[config.mk]
export PLATFORM = ihp-sg13g2
export DESIGN_NAME = bank_register_flat
export DESIGN_NICKNAME = d
export VERILOG_FILES = /design/src/rtl/bank_register_if.sv /design/src/rtl/bank_register.sv /design/src/flat_wrapper.sv
export SDC_FILE = /design/constraint.sdc
export NUM_CORES = 2
export LEC_CHECK = 0
export CORE_ASPECT_RATIO = 0.8
export CORE_MARGIN = 22
export CORE_UTILIZATION = 65
export CTS_CLUSTER_SIZE = 7
export DETAILED_ROUTE_END_ITERATION = 7
export DONT_BUFFER_PORTS = 1
export PLACE_DENSITY = 0.87
export SLEW_MARGIN = 10
export SYNTH_ARGS = -nofsm -noshare
export SYNTH_HDL_FRONTEND = slang
export SYNTH_SLANG_ARGS = --single-unit
[constraint.sdc]
create_clock -name i_clock -period 26.4 [get_ports i_clock]
set_clock_uncertainty 0.05 [all_clocks]
set_input_delay 0 -clock i_clock [delete_from_list [all_inputs] [get_ports i_clock]]
set_output_delay 0 -clock i_clock [all_outputs]
set_load 0.05 [all_outputs]
[src/rtl/bank_register_if.sv]
// Bundle of every signal that crosses the register-file boundary:
// - the WB write port and halt flag;
// - the two ID read ports;
// - the debug dump handshake.
// Signal names are taken from the register file's point of view
// (i_* drives into it, o_* comes out of it).
// - slave modport: used by the register file.
// - master modport: used by the surrounding pipeline and debug unit.
interface bank_register_if #(
  parameter int NB_DATA = 32,
  parameter int NB_REG  = 5
);
  logic               i_WB_reg_write;
  logic [NB_REG-1:0]  i_WB_selected_reg;
  logic [NB_DATA-1:0] i_WB_selected_data;
  logic               i_WB_hlt;
  logic [NB_REG-1:0]  i_ID_rs_addr;
  logic [NB_REG-1:0]  i_ID_rt_addr;
  logic [NB_DATA-1:0] o_ID_rs_data;
  logic [NB_DATA-1:0] o_ID_rt_data;
  logic               o_dump_valid;
  logic [NB_REG-1:0]  o_dump_addr;
  logic [NB_DATA-1:0] o_dump_data;
  logic               i_dump_ready;
  logic               o_dump_done;

  modport slave (
    input  i_WB_reg_write, i_WB_selected_reg, i_WB_selected_data, i_WB_hlt,
    input  i_ID_rs_addr, i_ID_rt_addr, i_dump_ready,
    output o_ID_rs_data, o_ID_rt_data,
    output o_dump_valid, o_dump_addr, o_dump_data, o_dump_done
  );

  modport master (
    output i_WB_reg_write, i_WB_selected_reg, i_WB_selected_data, i_WB_hlt,
    output i_ID_rs_addr, i_ID_rt_addr, i_dump_ready,
    input  o_ID_rs_data, o_ID_rt_data,
    input  o_dump_valid, o_dump_addr, o_dump_data, o_dump_done
  );
endinterface

[src/rtl/bank_register.sv]
// General-purpose register file for the ID stage.
// - Commits the WB write and serves the rs/rt read ports combinationally.
// - On halt, streams every register to the debug unit over valid/ready,
//   then parks in DONE until reset.
// Optional feature, selected by the macro BANK_REG_BYPASS_EN:
// - Defined: an IDLE-state write is forwarded to a same-cycle read of the
//   same nonzero index.
// - Undefined: reads see only the stored contents.
module bank_register #(
  parameter int NB_DATA = 32,
  parameter int NB_REG  = 5
) (
  input  logic            i_clock,
  input  logic            i_reset,
  bank_register_if.slave  bus
);

  localparam int              NUM_REGS = 2 ** NB_REG;
  localparam logic [NB_REG-1:0] CNT_ONE  = {{(NB_REG-1){1'b0}}, 1'b1};
  localparam logic [NB_REG-1:0] CNT_LAST = {NB_REG{1'b1}};

  typedef enum logic [1:0] {
    ST_IDLE,
    ST_DUMP,
    ST_DONE
  } state_t;

  state_t             state, state_next;
  logic [NB_REG-1:0]  dump_cnt, dump_cnt_next;
  logic [NB_DATA-1:0] regs [NUM_REGS];

  // Read helper: index 0 is hard-wired to zero. Optionally, a write in
  // flight in IDLE is forwarded to the reader.
  function automatic logic [NB_DATA-1:0] read_port(input logic [NB_REG-1:0] addr);
    logic [NB_DATA-1:0] value;
    if (addr == '0) begin
      value = '0;
    end else begin
      value = regs[addr];
`ifdef BANK_REG_BYPASS_EN
      if (state == ST_IDLE && bus.i_WB_reg_write && addr == bus.i_WB_selected_reg)
        value = bus.i_WB_selected_data;
`endif
    end
    return value;
  endfunction

  // Register storage: commit WB writes while IDLE. Index 0 is never written.
  // NOTE: the array is built from flops rather than RAM, so it can and must
  // be cleared by reset. A RAM macro would not support this.
  always_ff @(posedge i_clock or posedge i_reset) begin
    if (i_reset) begin
      for (int i = 0; i < NUM_REGS; i++) regs[i] <= '0;
    end else if (state == ST_IDLE && bus.i_WB_reg_write &&
                 bus.i_WB_selected_reg != '0) begin
      // NOTE: sequential state uses non-blocking assignment. All flops
      // therefore sample pre-edge values and do not race each other.
      regs[bus.i_WB_selected_reg] <= bus.i_WB_selected_data;
    end
  end

  // Combinational read ports.
  always_comb begin
    bus.o_ID_rs_data = read_port(bus.i_ID_rs_addr);
    bus.o_ID_rt_data = read_port(bus.i_ID_rt_addr);
  end

  // FSM state and dump-counter registers.
  always_ff @(posedge i_clock or posedge i_reset) begin
    if (i_reset) begin
      state    <= ST_IDLE;
      dump_cnt <= '0;
    end else begin
      state    <= state_next;
      dump_cnt <= dump_cnt_next;
    end
  end

  // FSM next state and dump handshake outputs.
  always_comb begin
    // NOTE: every output gets a default before the case statement, so no
    // path can leave a variable unassigned and infer a latch.
    state_next       = state;
    dump_cnt_next    = dump_cnt;
    bus.o_dump_valid = 1'b0;
    bus.o_dump_done  = 1'b0;
    bus.o_dump_addr  = '0;
    bus.o_dump_data  = '0;
    case (state)
      ST_IDLE: begin
        if (bus.i_WB_hlt) begin
          state_next    = ST_DUMP;
          dump_cnt_next = '0;
        end
      end
      ST_DUMP: begin
        bus.o_dump_valid = 1'b1;
        bus.o_dump_addr  = dump_cnt;
        bus.o_dump_data  = (dump_cnt == '0) ? '0 : regs[dump_cnt];
        if (bus.i_dump_ready) begin
          if (dump_cnt == CNT_LAST) state_next    = ST_DONE;
          else                      dump_cnt_next = dump_cnt + CNT_ONE;
        end
      end
      ST_DONE: begin
        bus.o_dump_done = 1'b1;
      end
      default: begin
        state_next = ST_IDLE;
      end
    endcase
  end

endmodule

[src/flat_wrapper.sv]
// flat-port wrapper written by rule: the top's interface ports become plain ports
module bank_register_flat 
#(
  parameter int NB_DATA = 32,
  parameter int NB_REG  = 5
)
  (i_clock, i_reset, bus_i_WB_reg_write, bus_i_WB_selected_reg, bus_i_WB_selected_data, bus_i_WB_hlt, bus_i_ID_rs_addr, bus_i_ID_rt_addr, bus_i_dump_ready, bus_o_ID_rs_data, bus_o_ID_rt_data, bus_o_dump_valid, bus_o_dump_addr, bus_o_dump_data, bus_o_dump_done);
  bank_register_if #(.NB_DATA(NB_DATA), .NB_REG(NB_REG)) bus_i ();
  input  logic i_clock;
  input  logic i_reset;
  input wire logic [$bits(bus_i.i_WB_reg_write)-1:0] bus_i_WB_reg_write;
  input wire logic [$bits(bus_i.i_WB_selected_reg)-1:0] bus_i_WB_selected_reg;
  input wire logic [$bits(bus_i.i_WB_selected_data)-1:0] bus_i_WB_selected_data;
  input wire logic [$bits(bus_i.i_WB_hlt)-1:0] bus_i_WB_hlt;
  input wire logic [$bits(bus_i.i_ID_rs_addr)-1:0] bus_i_ID_rs_addr;
  input wire logic [$bits(bus_i.i_ID_rt_addr)-1:0] bus_i_ID_rt_addr;
  input wire logic [$bits(bus_i.i_dump_ready)-1:0] bus_i_dump_ready;
  output wire logic [$bits(bus_i.o_ID_rs_data)-1:0] bus_o_ID_rs_data;
  output wire logic [$bits(bus_i.o_ID_rt_data)-1:0] bus_o_ID_rt_data;
  output wire logic [$bits(bus_i.o_dump_valid)-1:0] bus_o_dump_valid;
  output wire logic [$bits(bus_i.o_dump_addr)-1:0] bus_o_dump_addr;
  output wire logic [$bits(bus_i.o_dump_data)-1:0] bus_o_dump_data;
  output wire logic [$bits(bus_i.o_dump_done)-1:0] bus_o_dump_done;
  assign bus_i.i_WB_reg_write = bus_i_WB_reg_write;
  assign bus_i.i_WB_selected_reg = bus_i_WB_selected_reg;
  assign bus_i.i_WB_selected_data = bus_i_WB_selected_data;
  assign bus_i.i_WB_hlt = bus_i_WB_hlt;
  assign bus_i.i_ID_rs_addr = bus_i_ID_rs_addr;
  assign bus_i.i_ID_rt_addr = bus_i_ID_rt_addr;
  assign bus_i.i_dump_ready = bus_i_dump_ready;
  assign bus_o_ID_rs_data = bus_i.o_ID_rs_data;
  assign bus_o_ID_rt_data = bus_i.o_ID_rt_data;
  assign bus_o_dump_valid = bus_i.o_dump_valid;
  assign bus_o_dump_addr = bus_i.o_dump_addr;
  assign bus_o_dump_data = bus_i.o_dump_data;
  assign bus_o_dump_done = bus_i.o_dump_done;
  bank_register #(.NB_DATA(NB_DATA), .NB_REG(NB_REG)) u_core (.i_clock(i_clock), .i_reset(i_reset), .bus(bus_i));
endmodule
==> flow_summary.toml <==
[setup_path]
start_kind = "register"
critical_path_class = "reg2out"
cp.arrival_ns = 3.80
endpoint_kind = "primary output"
crit_fanout = 8
path_buf_inv = 7
path_cells = "buf_1 -> buf_1 -> buf_1 -> buf_1 -> buf_1 -> buf_1 -> buf_1 -> mux4_1 -> mux2_1 -> nand2_1 -> a221oi_1"
cp_slowest_cell = "a221oi_1"
cp_common_cell = "buf_1"
max_stage_delay_ns = 0.70
worstPathRequired_ns = 26.35
cp_top_family = "buffers and inverters"

[detailed_routing]
ant_nets = 0
first_iter_violations = 5359
drc = 0
drtPass1Iterations = 5
drt_wl_total_um = 310000
wl_per_cell_um = 61.9
dr_total_vias = 48000
via_per_inst = 9.61

[floorplan]
tap_cells = 0
core_area_um2 = 175000
start_util_pct = 65.2
row_count = 99
dieArea_um2 = 215000
die_h_um = 419
die_w_um = 513
pin_count = 155

[grt]
grt_max_degree = 290
antenna_found_initial = 3
grtUsageTotal_pct = 17.5
grt_pass1_vias = 45500
grt_overflow = 0
grt_pass1_wl_um = 426000

[flow_run]
max_cap_viol_count = 0

[logic_synthesis]
synth_warnings = 1
synthesis.area_um2 = 114000
syn-num-nets = 4733
synthCells = 4681
synth_top_area_share_pct = 42.8
synth_top_cells_by_count = "1318 x mux2_1, 999 x dfrbpq_1, 611 x mux4_1"
ys_top_cells_by_area = "dfrbpq_1 43%, mux2_1 21%, mux4_1 20%"
synth_most_common_cell = "mux2_1"
yosysTopAreaCell = "dfrbpq_1"
ys_seq_elements = 999
ys.flop_type = "dfrbpq_1"
yosysSeqAreaShare_pct = 42.8
syn_area_per_cell_um2 = 24.4
ys_types = 34

[timing]
finalHoldViolCount = 0
drv_slew = 0
setup_viol = 0
finalCriticalPeriod_ns = 3.85
finalCritPeriodShare_pct = 14.6
finalSetupTns_ns = 0
slew_headroom_pct = 32.8
worst_pin_slew_ns = 1.68
fmax_ghz = 0.260
fin_ws_ns = 22.55
rsz0062_at_grt = "false"
drv_fanout = 1

[placed_design]
hpwl_um = 197000
place.gp.congestion = 0.523
io_buffers = 0
place_inst = 4585
dp_worst_setup_slack_ns = 22.98
post_dp_cell_area_um2 = 111000

[clock_tree]
cts_tree = "done"
ctsResizeCount = 0
post-cts-setup-buffers = 0
cts_htree_levels = 5
numCtsBuffers = 192
insertion_delay_ns = 0.42
root_buffer = "buf_16"
clkSlewWorstSetupHoldPaths_ns = 0.02
cts.sinks = 999
clockBufferDepth = 4

[outcome]
outcome = "finished with violations"
violations = "max-fanout violations"

[finish]
finalNetCount = 5035
finish.instance_area_um2 = 122000
stdcell_count = 4998
syn_to_final_growth_pct = 6.66
drive_above_1_share_pct = 4.44

[pwr]
p_leak_uw = 4.38
ir_drop_mv = 0.815
powerDensity_nw_per_um2 = 45.6

[hold_path]
hold_class = "in2reg"
==> layer usage <==
layer,global-route usage [%],up-vias,wire [µm]
Metal5,0.189,-,2900
Metal4,2.25,254,30800
Metal3,30.0,3769,147000
Metal2,38.6,23900,129000
Metal1,-,20100,-
==> report_power, final <==
part           switching, µW  total (µW)  internal (µW)
registers                161        2510           2350
logic                    659        1370            714
clock network            533        1680           1140
total                   1350        5560           4210
==> metrics by stage <==
step / total power (µW) / util (%) / hold WS, ns
2_1_floorplan: 3690 / - / 0.120
4_1_cts: 5500 / 68.9 / 0.00218
6_report: 5560 / 69.6 / 0.0967
5_1_grt: 5660 / 69.6 / 0.0265
3_3_place_gp: 3800 / 63.1 / 0.0924
3_5_place_dp: 3820 / 63.1 / 0.0923
==> layout by cell type, fill, tap and decap left out, types with 114 or more instances in the layout <==
| cell | synthesis | routed |
|---|---|---|
| mux2_1 | 1318 | 1318 |
| nand2b_1 | 114 | 114 |
| dfrbpq_1 | 999 | 999 |
| buf_1 | 190 | 664 |
| mux4_1 | 611 | 611 |
| nor2_1 | 125 | 125 |
| buf_16 | 3 | 207 |
| a22oi_1 | 139 | 139 |
| a21oi_1 | 137 | 137 |
| o21ai_1 | 147 | 147 |
==> cells by family (layout without fill, tap and decap cells) <==
| group | after synthesis | after routing | synth area share, % |
|---|---|---|---|
| compound gates | 539 | 539 | 5.03 |
| buf+inv | 626 | 942 | 6.53 |
| flops | 999 | 999 | 42.8 |
| mux | 1929 | 1929 | 41.2 |
| other cells | 0 | 1 | 0 |
| simple gates | 588 | 588 | 4.43 |
==> state kept, by name, indices dropped and copies added (netlist names) <==
register	count
u_core.regs	992
u_core.dump_cnt	5
u_core.state	2
==> area by class of cell <==
cell class	count	area [µm²]
Multi-Input combinational cell	3056	58000
Sequential cell	999	48900
Inverter	26	149
Antenna cell	1	5.44
Fill cell	6548	53400
Clock buffer	207	9390
Clock inverter	1	7.26
Timing Repair Buffer	708	5540
==> what timing repair did <==
| item | 4_1_cts | 5_1_grt |
|---|---|---|
| hold buffers | 44 | 0 |
| endpoints found under the hold margin | 1003 | 0 |
| setup endpoints to repair | 0 | 0 |
==> worst paths after layout <==
check | depth (start not counted) | startpoint | to | slack, ns
max in group asynchronous | 11 | i_reset | u_core.regs[284] | 23.84
hold / removal | 2 | bus_i_WB_selected_reg[2] | u_core.regs[729] | 0.1
hold reg to reg | 1 | u_core.regs[621] | u_core.regs[621] | 0.29
min in group asynchronous | 3 | i_reset | u_core.regs[200] | 0.37
setup / recovery | 11 | u_core.dump_cnt[1] | bus_o_dump_data[11] | 22.55
setup reg to reg | 7 | u_core.state[1] | u_core.regs[970] | 22.72
No activity file was read; power rests on OpenSTA's default activity.
